$ cat src/rtl/fetch_stage.sv
// Instruction fetch front end: owns the fetch PC, drives a 1-cycle-latency instruction
// memory and buffers returned {pc, instr} pairs in a small FIFO for decode.
module fetch_stage #(
  parameter int         DEPTH    = 2,
  parameter logic [7:0] RESET_PC = 8'h00
) (
  input  logic       clock,
  input  logic       reset,
  output logic       imem_rd,
  output logic [7:0] imem_addr,
  input  logic [7:0] imem_q,
  input  logic       redirect,
  input  logic [7:0] redirect_pc,
  output logic [7:0] instr,
  output logic [7:0] instr_pc,
  output logic       instr_valid,
  input  logic       instr_ready,
  output logic [3:0] buf_count
);

  localparam int PW = $clog2(DEPTH);

  logic [7:0]    pc_p0;
  logic          vld_p1;
  logic [7:0]    pc_p1;
  logic [7:0]    buf_pc  [DEPTH];
  logic [7:0]    buf_ins [DEPTH];
  logic [PW-1:0] head;
  logic [PW-1:0] tail;
  logic [3:0]    count;
  logic [4:0]    credit;
  logic          pop;
  logic          push;
  logic          issue;
  logic          has_data;

  function automatic logic [PW-1:0] bump(input logic [PW-1:0] p);
    return (p == PW'(DEPTH - 1)) ? '0 : p + 1'b1;
  endfunction

  // A same-cycle pop frees a slot, so the issue test counts it as credit.
  assign has_data    = (count != 4'd0);
  assign instr_valid = has_data & ~redirect & ~reset;
  assign pop         = instr_valid & instr_ready;
  assign push        = vld_p1 & ~redirect;
  assign credit      = {1'b0, count} + {4'b0, vld_p1} - {4'b0, pop};
  assign issue       = ~reset & ~redirect & (credit < 5'(DEPTH));

  assign imem_rd   = issue;
  assign imem_addr = pc_p0;
  assign buf_count = count;
  assign instr     = has_data ? buf_ins[head] : 8'h00;
  assign instr_pc  = has_data ? buf_pc[head]  : 8'h00;

  // Stage p0 -> p1: fetch PC advance, in-flight tracking and FIFO bookkeeping
  always_ff @(posedge clock) begin
    if (reset) begin
      pc_p0  <= RESET_PC;
      vld_p1 <= 1'b0;
      count  <= 4'd0;
      head   <= '0;
      tail   <= '0;
    end else if (redirect) begin
      pc_p0  <= redirect_pc;
      vld_p1 <= 1'b0;
      count  <= 4'd0;
      head   <= '0;
      tail   <= '0;
    end else begin
      vld_p1 <= issue;
      if (issue) pc_p0 <= pc_p0 + 8'd1;
      if (push)  tail  <= bump(tail);
      if (pop)   head  <= bump(head);
      count <= count + {3'b0, push} - {3'b0, pop};
    end
  end

  // Stage p1 -> buffer: capture the returning instruction with its address
  always_ff @(posedge clock) begin
    if (issue) pc_p1 <= pc_p0;
    if (push & ~reset) begin
      buf_pc[tail]  <= pc_p1;
      buf_ins[tail] <= imem_q;
    end
  end

endmodule

$ cat config.mk
export PLATFORM = asap7
export DESIGN_NAME = fetch_stage
export DESIGN_NICKNAME = d
export VERILOG_FILES = /design/src/rtl/fetch_stage.sv
export SDC_FILE = /design/constraint.sdc
export NUM_CORES = 1
export LEC_CHECK = 0
export BUFFER_PORTS_ARGS = -buffer_cell BUFx3_ASAP7_75t_R
export CORE_MARGIN = 1
export CORE_UTILIZATION = 40
export CORNER = BC
export CTS_BUF_LIST = BUFx8_ASAP7_75t_R
export DETAILED_ROUTE_END_ITERATION = 10
export SETUP_SLACK_MARGIN = 10.0
export SYNTH_ARGS = -nofsm -noshare
export SYNTH_HDL_FRONTEND = slang
export SYNTH_SLANG_ARGS = --single-unit
$ cat constraint.sdc
# times in ps, capacitances in fF
create_clock -name clock -period 709 [get_ports clock]
set_input_delay 35.45 -clock clock [delete_from_list [all_inputs] [get_ports clock]]
set_output_delay 35.45 -clock clock [all_outputs]
set_load 10 [all_outputs]
==> results.yml, run 1 <==
critical_path:
  r2r_start: "buf_count[0]"
  criticalPathCategory: "register to output pin"
  worst-path-stages: 7
  cp.arrival_ps: 388
  worst-path-buf-inv: 2
  critical-path-slowest-cell: "NAND2x1_ASAP7_75t_R"
  crit_chain: "AND4x1, OR4x1, AOI221x1, AOI211x1, NAND2x1, INVx1, BUFx3"
  rrSetupSlack_ps: 357
  cp_slowest_stage_delay_ps: 84
  path_max_fanout: 18
  worstReg2RegEnd: "imem_addr[7]"
  reg2reg_depth: 6
  end_point_of_the_critical_path: "imem_rd"
  crit_family: "simple AND/OR/NAND/NOR gates"
  cp-start-kind: "register"
  critPathLaunch: "buf_count[0]"
  worst_setup_path_end_kind: "output pin"
  worstPathRequired_ps: 674
grt:
  grt_pass1_wl_mm: 1.262
  grt_overflow: 0
  grt_max_degree: 33
  first_global_vias: 2712
  track_usage_pct: 6.333
place:
  place.gp.congestion: 0.5139
  placement.io_buffers: 49
  place_hpwl_um: 550.5
  placedInstanceArea_um2: 46.76
pwr:
  switching_share_pct: 30.92
  share_clk_of_total_power_pct: 23.1
  design_power_total_mw: 0.3267
  seq_power_share_pct: 53.1
  power.switching_mw: 0.1010
  fraction_of_power_consumed_by_combinational_cells_pct: 23.8
  power_per_cell_area_nw_per_um2: 6826
  vdd_ir_drop_max_mv: 2.192
  power_leakage_nw: 31.26
  p_int_mw: 0.2257
die:
  num_rows: 37
  die_height_um: 12.27
  initial_utilization_pct: 41.41
  die_area_um2: 150.7
  top_level_ports: 50
  floorplan_core_area_um2: 102.0
  die_width_um: 12.27
clock_tree:
  clock_tree.htree_level_count: 2
  cts_sinks: 56
  post_cts_hold_buffer_count: 0
  postCtsSetupBuffers: 0
  cts_tree: "done"
  clock_latency_late_sink_ps: 39
  numCtsBuffers: 5
  cts_repair_resize_count: 0
  cts.path.max_buffers: 2
  clock-root-buffer: "BUFx8_ASAP7_75t_R"
  clkSlewWorstSetupHoldPaths_ps: 15
timing:
  maxSlewViolCount: 0
  finalHoldViolCount: 0
  maxSlewHeadroom_pct: 38.93
  largest_clock_skew_in_the_final_design_ps: 2.532
  final.min_clock_period_ps: 423.4
  unrepaired_setup_endpoints_after_global_routing: "no"
  finalSetupTns_ps: 0
  number_of_setup_violations_in_the_final_report: 0
  worst_hold_slack_ps: 8.348
  post-route-period-util_pct: 59.72
  fmaxAchievable_mhz: 2362
  worstMarginPinSlew_ps: 195.4
yosys:
  yosysMostFrequentCell: "DFFHQNx1_ASAP7_75t_R"
  ys.flop_type: "DFFHQNx1_ASAP7_75t_R"
  syn-num-nets: 353
  synth_largest_area_cell: "DFFHQNx1_ASAP7_75t_R"
  avgSynthCellArea_um2: 0.1272
  synth_common_cells: "DFFHQNx1_ASAP7_75t_R, INVx1_ASAP7_75t_R, NAND2x1_ASAP7_75t_R, AND2x2_ASAP7_75t_R"
  syn-cell-area_um2: 42.22
  synth_area_leaders: "DFFHQNx1_ASAP7_75t_R, NAND2x1_ASAP7_75t_R, AND2x2_ASAP7_75t_R"
  yosysSeqAreaShare_pct: 38.67
  yosys_register_bits: 56
  synthesis.instances: 332
  synth-async-reset-ratio_pct: 0
  ys.warnings.count: 1
  synth_top_area_share_pct: 38.67
  synth_cell_types: 34
route:
  vias: 2876
  detail_route.drc_violations: 0
  drt-m2-wl_um: 334
  post_route_ant_nets: 0
  route.m3.wl_um: 345
  first_iter_violations: 164
  route.detailed.vias_per_inst: 6.522
  finalWirelength_um: 766
  detailroute.wirelength.m4_um: 61
  dr.pass1.iters: 4
  route.detailed.wl_per_inst_um: 1.737
cells_and_area:
  fill_cells: 544
  final_nets: 387
  post_route_design_area_um2: 47.87
  n_antenna_cell: 0
  share_of_layout_cells_above_drive_strength_1_pct: 35.69
  relative_area_change_from_synthesis_to_final_layout_pct: 13.36
status:
  outcome: "finished, final reports clean"
worst_hold_path:
  worst_hold_path_type: "primary input to register"
run:
  drv_cap: 0
==> worst reg2reg max path: stages, from the launching register on <==
cell	delay, ps
DFFHQNx1_ASAP7_75t_R	65
AND4x1_ASAP7_75t_R	34
OR4x1_ASAP7_75t_R	32
AOI221x1_ASAP7_75t_R	17
AOI211x1_ASAP7_75t_R	77
NAND2x1_ASAP7_75t_R	88
AO221x2_ASAP7_75t_R	33
==> cell usage in the layout (no fill, tap or decap) <==
master | netlist | layout
AND4x1_ASAP7_75t_R | 2 | 2
AND3x1_ASAP7_75t_R | 19 | 19
NOR2x1_ASAP7_75t_R | 14 | 14
AO221x1_ASAP7_75t_R | 3 | 3
AOI21x1_ASAP7_75t_R | 19 | 19
FAx1_ASAP7_75t_R | 1 | 1
OA211x2_ASAP7_75t_R | 16 | 16
AO211x2_ASAP7_75t_R | 1 | 1
OR2x2_ASAP7_75t_R | 5 | 5
NOR3x1_ASAP7_75t_R | 1 | 1
INVx1_ASAP7_75t_R | 39 | 40
AOI211x1_ASAP7_75t_R | 2 | 2
INVx6_ASAP7_75t_R | 0 | 1
BUFx3_ASAP7_75t_R | 3 | 49
OR4x1_ASAP7_75t_R | 5 | 5
AND5x1_ASAP7_75t_R | 4 | 4
XOR2x2_ASAP7_75t_R | 1 | 1
OR3x1_ASAP7_75t_R | 13 | 13
OR3x2_ASAP7_75t_R | 3 | 3
AO31x2_ASAP7_75t_R | 1 | 1
OA21x2_ASAP7_75t_R | 12 | 12
AND2x2_ASAP7_75t_R | 27 | 27
INVx3_ASAP7_75t_R | 0 | 1
OA22x2_ASAP7_75t_R | 1 | 1
XNOR2x2_ASAP7_75t_R | 7 | 7
NAND2x1_ASAP7_75t_R | 28 | 28
BUFx8_ASAP7_75t_R | 0 | 5
AO221x2_ASAP7_75t_R | 1 | 1
AOI221x1_ASAP7_75t_R | 2 | 2
AO32x1_ASAP7_75t_R | 5 | 5
DFFHQNx1_ASAP7_75t_R | 56 | 56
OAI21x1_ASAP7_75t_R | 1 | 1
OR5x1_ASAP7_75t_R | 2 | 2
AO21x1_ASAP7_75t_R | 19 | 19
==> worst min path at each step <==
stage / from / to / slack, ps / cells past startpoint
final: redirect_pc[5] / imem_addr[5] / 8 / 2
after global routing: imem_q[3] / buf_ins[0][3] / 7 / 2
after CTS: redirect_pc[5] / imem_addr[5] / 8 / 2
after detailed placement: buf_pc[0][6] / buf_pc[0][6] / 38 / 1
after global placement: buf_pc[0][7] / buf_pc[0][7] / 37 / 1
after floorplan: buf_pc[0][0] / buf_pc[0][0] / 37 / 1
==> cells by family (layout without fill, tap and decap cells) <==
kind of cell,after synthesis,in the layout,share of synthesized area (%)
AO/OA/AOI/OAI,83,83,22.82
XOR/XNOR,8,8,3.039
adder cells (fa/ha/maj),1,1,0.4834
buffers and inverters,61,96,8.564
flip-flops,56,56,38.67
AND/OR/NAND/NOR,123,123,26.42
==> per-layer routing <==
| layer | up-vias | share of wire (%) | track usage (%) |
|---|---|---|---|
| M7 | - | 0 | 0 |
| M6 | 0 | 0 | 0 |
| M5 | 0 | 3.1 | 1.842 |
| M4 | 30 | 8.0 | 2.340 |
| M3 | 134 | 45 | 11.65 |
| M2 | 1518 | 44 | 15.27 |
| M1 | 1194 | - | - |
==> registers in the layout, summed over array words and instances (netlist names), named ones only <==
register   cells
buf_ins       16
buf_pc        16
imem_addr      8
pc_p1          8
buf_count      4
head           1
tail           1
vld_p1         1
==> power by group through the flow <==
stage / clock network (mW) / registers [mW] / logic, mW
2_1_floorplan: 0 / 0.174 / 0.0672
3_3_place_gp: 0 / 0.178 / 0.0776
3_5_place_dp: 0 / 0.178 / 0.0779
4_1_cts: 0.0769 / 0.174 / 0.0782
5_1_grt: 0.0797 / 0.175 / 0.0813
6_report: 0.0755 / 0.173 / 0.0778
==> layout make-up <==
class	instances	area, µm²	area share (%)
Multi-Input combinational cell	215	22.28	46.54
Inverter	39	1.706	3.564
Timing Repair Buffer	49	4.287	8.955
Tap cell	74	2.158	4.508
Sequential cell	56	16.33	34.12
Clock buffer	5	0.8748	1.828
Clock inverter	3	0.2333	0.4874
==> per-stage QoR <==
step                      util, %  setup slack [ps]  std cells
after global routing        46.95             271.1        441
after global placement      45.86             326.7        433
after CTS                   46.95             287.1        441
final                       46.95             285.6        441
after detailed placement    45.86             323.3        433
after floorplan                 -             406.7        332
(Power assumes the default switching activity.)
==> run 2, diff against run 1 <==
- ABC_AREA: default -> 1
- clock period: 709 -> 382 ps (I/O delays scaled with it)
==> results.yml, run 2 <==
route:
  finalWirelength_um: 709
  route.m3.wl_um: 312
  vias: 2828
  route.detailed.wl_per_inst_um: 1.456
  detail_route.drc_violations: 0
  post_route_ant_nets: 0
  route.detailed.vias_per_inst: 5.807
  drt-m2-wl_um: 321
  detailroute.wirelength.m4_um: 56
  first_iter_violations: 68
  dr.pass1.iters: 2
pwr:
  power.switching_mw: 0.1701
  power_leakage_nw: 30.97
  switching_share_pct: 29.19
  design_power_total_mw: 0.5827
  power_per_cell_area_nw_per_um2: 11560
  share_clk_of_total_power_pct: 23.6
  p_int_mw: 0.4126
  seq_power_share_pct: 52.1
  vdd_ir_drop_max_mv: 3.698
  fraction_of_power_consumed_by_combinational_cells_pct: 24.4
clock_tree:
  clock_tree.htree_level_count: 2
  cts_tree: "done"
  cts_repair_resize_count: 0
  clock-root-buffer: "BUFx8_ASAP7_75t_R"
  clkSlewWorstSetupHoldPaths_ps: 16
  cts.path.max_buffers: 2
  numCtsBuffers: 5
  cts_sinks: 56
  clock_latency_late_sink_ps: 38
critical_path:
  path_max_fanout: 18
  criticalPathCategory: "register to output pin"
  cp.arrival_ps: 317
  worst_setup_path_end_kind: "output pin"
  cp-start-kind: "register"
  worstPathRequired_ps: 363
timing:
  post-route-worst-setup-slack_ps: 45.78
  largest_clock_skew_in_the_final_design_ps: 2.123
  unrepaired_setup_endpoints_after_global_routing: "no"
  fmaxAchievable_mhz: 2974
  number_of_setup_violations_in_the_final_report: 0
  post-route-period-util_pct: 88.02
  finalSetupTns_ps: 0
  maxSlewViolCount: 0
  worstMarginPinSlew_ps: 209.0
  final.min_clock_period_ps: 336.2
  finalHoldViolCount: 0
  maxSlewHeadroom_pct: 34.70
cells_and_area:
  share_of_layout_cells_above_drive_strength_1_pct: 30.41
  final_cell_mix: "NAND2x1_ASAP7_75t_R, DFFHQNx1_ASAP7_75t_R, BUFx3_ASAP7_75t_R"
  post_route_design_area_um2: 50.42
  relative_area_change_from_synthesis_to_final_layout_pct: 15.81
  biggestRegsByFlops: "buf_ins (16), buf_pc (16)"
  n_antenna_cell: 0
  final_nets: 431
place:
  placedInstanceArea_um2: 48.70
  place_hpwl_um: 526.5
  placement.io_buffers: 49
  placement.setup.worst_slack_ps: 83.85
  place.gp.congestion: 0.5054
status:
  outcome: "finished, final reports clean"
grt:
  first_global_vias: 2736
  grt_max_degree: 33
  grt_pass1_wl_mm: 1.209
  track_usage_pct: 5.926
  grt_overflow: 0
yosys:
  synthesis.instances: 359
  yosys_register_bits: 56
  syn-num-nets: 380
  dominant_combinational_cell_family_by_area_after_synthesis: "simple AND/OR/NAND/NOR gates"
  ys.flop_type: "DFFHQNx1_ASAP7_75t_R"
  synth_common_cells: "DFFHQNx1_ASAP7_75t_R, NAND2x1_ASAP7_75t_R, INVx1_ASAP7_75t_R, AO21x1_ASAP7_75t_R, NOR2x1_ASAP7_75t_R"
  synth_top_area_share_pct: 37.51
  synth_area_leaders: "DFFHQNx1_ASAP7_75t_R, NAND2x1_ASAP7_75t_R, AO21x1_ASAP7_75t_R"
  avgSynthCellArea_um2: 0.1213
  ys.warnings.count: 1
  synth_xor_area_share_pct: 2.579
  synth_cell_types: 21
  post_synth_fa_ha_maj_area_fraction_pct: 0.4689
  yosysSeqAreaShare_pct: 37.51
  synth-simple-area-share_pct: 28.06
  syn-cell-area_um2: 43.54
  synth_largest_area_cell: "DFFHQNx1_ASAP7_75t_R"
  synth-async-reset-ratio_pct: 0
  synthesized_area_fraction_occupied_by_ao_oa_aoi_and_oai_cells_pct: 23.58
die:
  die_height_um: 12.43
  num_rows: 38
  top_level_ports: 50
  floorplan_core_area_um2: 106.4
  die_width_um: 12.43
  initial_utilization_pct: 40.93
  die_area_um2: 154.6
worst_hold_path:
  worst_hold_path_type: "primary input to register"
run:
  drv_cap: 0
-- run 2: changes by cell type in the layout (fill, tap and decap cells not counted), sizes merged, moves of 6 or more --
cell / before / now
NAND2: 28 / 59
NOR2: 14 / 44
AO21: 19 / 43
OA211: 16 / 0
OAI21: 1 / 17
OR3: 16 / 0
OA21: 12 / 26
AND3: 19 / 6
BUF: 54 / 64
AND2: 27 / 20
XNOR2: 7 / 0
INV: 42 / 48
XOR2: 1 / 7
-- run 2: final timing paths --
kind / start / to / slack (ps) / cells past startpoint
hold reg to reg: pc_p1[4] / buf_pc[1][4] / 39 / 1
setup / recovery: buf_count[1] / imem_rd / 46 / 11
hold / removal: imem_q[1] / buf_ins[0][1] / 6 / 3
setup reg to reg: buf_count[1] / imem_addr[3] / 102 / 11
-- run 2: what timing repair did --
item                                   in CTS  in global routing
endpoints found under the hold margin      24                  0
setup buffers                               0                  0
hold buffers                                9                  0
-- run 2: layer usage --
layer | share of wire [%] | global-route usage, %
M7 | 0 | 0
M6 | 0 | 0
M5 | 2.5 | 1.497
M4 | 7.9 | 2.447
M3 | 44 | 11.06
M2 | 45 | 14.07
-- run 2: worst max-delay path, cell delays in order (launching register included) --
cell                  delay (ps)
DFFHQNx1_ASAP7_75t_R          57
NAND2x1_ASAP7_75t_R           26
OAI21x1_ASAP7_75t_R           21
NOR2x1_ASAP7_75t_R            25
NAND2x2_ASAP7_75t_R           13
AOI21x1_ASAP7_75t_R           24
NOR2x1_ASAP7_75t_R            16
AOI21x1_ASAP7_75t_R           15
NOR2x2_ASAP7_75t_R            12
NAND2x2_ASAP7_75t_R           28
INVx1_ASAP7_75t_R             11
BUFx3_ASAP7_75t_R             23
-- run 2: through the flow --
stage	instances	hold WS (ps)	util [%]
floorplan	359	24.67	-
global placement	470	36.36	45.78
detailed placement	470	36.30	45.78
CTS	487	5.999	47.40
global route	487	5.761	47.40
finish	487	5.906	47.40
-- run 2: cells by family (layout without fill, tap and decap cells) --
group | after synthesis | count (layout)
compound gates | 102 | 102
flops | 56 | 56
simple gates | 133 | 133
fa+ha+maj | 1 | 1
xor+xnor | 7 | 7
buf+inv | 60 | 112
-- run 2: area by class of cell --
class | count | area (µm²)
clock buffers | 5 | 0.8748
clock inverters | 3 | 0.1895
fillers | 572 | 55.96
inverters | 45 | 1.968
multi-input cells | 243 | 23.81
flip-flops and latches | 56 | 16.33
well taps | 76 | 2.216
repair buffers | 59 | 5.030
-- run 2: power by group through the flow --
| stage | logic, mW | clock network, mW | registers (mW) |
|---|---|---|---|
| after floorplan | 0.123 | 0 | 0.308 |
| after CTS | 0.143 | 0.140 | 0.304 |
| after global placement | 0.140 | 0 | 0.311 |
| final | 0.142 | 0.137 | 0.303 |
| after global routing | 0.149 | 0.147 | 0.305 |
| after detailed placement | 0.140 | 0 | 0.311 |
==> run 3, diff against run 2 <==
- REMOVE_ABC_BUFFERS: default -> 1
==> results.yml, run 3 (synthesized netlist as in run 2, its figures left out) <==
grt:
  first_global_vias: 2694
  grt_max_degree: 33
  grt_overflow: 0
  grt_pass1_wl_mm: 1.185
  track_usage_pct: 5.861
cells_and_area:
  post_route_design_area_um2: 50.51
  biggestRegsByFlops: "buf_ins (16), buf_pc (16)"
  relative_area_change_from_synthesis_to_final_layout_pct: 16.01
  final_cell_mix: "NAND2x1_ASAP7_75t_R, DFFHQNx1_ASAP7_75t_R, BUFx3_ASAP7_75t_R"
  n_antenna_cell: 0
  final_nets: 432
  share_of_layout_cells_above_drive_strength_1_pct: 30.58
route:
  dr.pass1.iters: 2
  finalWirelength_um: 700
  top_layer_used: "M5"
  route.detailed.wl_per_inst_um: 1.434
  detailroute.wirelength.m4_um: 55
  post_route_ant_nets: 0
  vias: 2834
  route.m3.wl_um: 316
  detail_route.drc_violations: 0
  first_iter_violations: 55
  route.detailed.vias_per_inst: 5.807
  drt-m2-wl_um: 307
clock_tree:
  clock_latency_late_sink_ps: 38
  numCtsBuffers: 5
  cts_repair_resize_count: 0
  clock_tree.htree_level_count: 2
  postCtsSetupBuffers: 0
  clock-root-buffer: "BUFx8_ASAP7_75t_R"
  cts_sinks: 56
  clkSlewWorstSetupHoldPaths_ps: 15
  cts.path.max_buffers: 2
  cts_tree: "done"
critical_path:
  criticalPathCategory: "register to output pin"
  cp.arrival_ps: 316
  worstPathRequired_ps: 363
  worst_setup_path_end_kind: "output pin"
  cp-start-kind: "register"
  path_max_fanout: 18
place:
  place_hpwl_um: 528.2
  place.gp.congestion: 0.4911
  placedInstanceArea_um2: 48.78
  placement.setup.worst_slack_ps: 91.61
  placement.io_buffers: 49
run:
  drv_cap: 0
timing:
  finalHoldViolCount: 0
  finalSetupTns_ps: 0
  post-route-period-util_pct: 87.79
  largest_clock_skew_in_the_final_design_ps: 2.145
  unrepaired_setup_endpoints_after_global_routing: "no"
  maxSlewViolCount: 0
  maxSlewHeadroom_pct: 36.73
  fmaxAchievable_mhz: 2982
  worstMarginPinSlew_ps: 202.5
  post-route-worst-setup-slack_ps: 46.66
  final.min_clock_period_ps: 335.3
  number_of_setup_violations_in_the_final_report: 0
die:
  initial_utilization_pct: 40.93
  die_height_um: 12.43
  die_area_um2: 154.6
  die_width_um: 12.43
  top_level_ports: 50
  floorplan_core_area_um2: 106.4
  num_rows: 38
worst_hold_path:
  worst_hold_path_type: "primary input to register"
pwr:
  power_leakage_nw: 31.02
  power_per_cell_area_nw_per_um2: 11490
  design_power_total_mw: 0.5805
  vdd_ir_drop_max_mv: 3.159
status:
  outcome: "finished, final reports clean"
## run 3: cell count changes in the layout (fill, tap and decap cells not counted)
| cell | delta |
|---|---|
| BUFx3_ASAP7_75t_R | +1 |
## run 3: critical path, cell delays in order (launching register included)
cell and delay [ps]:
DFFHQNx1_ASAP7_75t_R 58, NAND2x1_ASAP7_75t_R 16, OAI21x1_ASAP7_75t_R 27, NOR2x1_ASAP7_75t_R 25, NAND2x2_ASAP7_75t_R 17, AOI21x1_ASAP7_75t_R 20, NAND2x2_ASAP7_75t_R 20, NOR2x1_ASAP7_75t_R 11
OAI21x1_ASAP7_75t_R 17, NAND2x2_ASAP7_75t_R 24, INVx1_ASAP7_75t_R 12, BUFx3_ASAP7_75t_R 22
## run 3: repair_timing
action,in CTS,in global routing
endpoints found under the setup margin,0,0
endpoints found under the hold margin,24,0
hold buffers,9,0
## run 3: routing by layer
metal  up-vias  GRT usage [%]
M1        1229              -
M2        1473          13.59
M3         106          11.32
M4          26          2.237
M5           0          1.524
M6           0              0
M7           -              0
## run 3: area by class of cell
class | instances | area [µm²]
clock inverters | 3 | 0.1895
inverters | 45 | 1.968
repair buffers | 60 | 5.118
clock buffers | 5 | 0.8748
flip-flops and latches | 56 | 16.33
well taps | 76 | 2.216
multi-input cells | 243 | 23.81
fillers | 561 | 55.87
## run 3: worst paths after layout
path	from	endpoint	slack [ps]	cells after the start
max	buf_count[1]	imem_rd	47	11
min	imem_q[6]	buf_ins[1][6]	7	3
max reg2reg	buf_count[1]	pc_p1[7]	100	11
min reg2reg	pc_p1[1]	buf_pc[1][1]	38	1
## run 3: where the power goes
part / internal (mW) / switching (mW) / leakage, nW
Sequential: 0.277 / 0.0258 / 8.33
Clock: 0.0631 / 0.0720 / 0.875
Combinational: 0.0722 / 0.0700 / 21.8
## run 3: stage by stage
step / hold WS (ps) / std cells / util (%)
after floorplan: 13.83 / 344 / -
after global placement: 36.48 / 471 / 45.86
after detailed placement: 36.31 / 471 / 45.86
after CTS: 6.679 / 488 / 47.48
after global routing: 5.876 / 488 / 47.48
final: 6.697 / 488 / 47.48
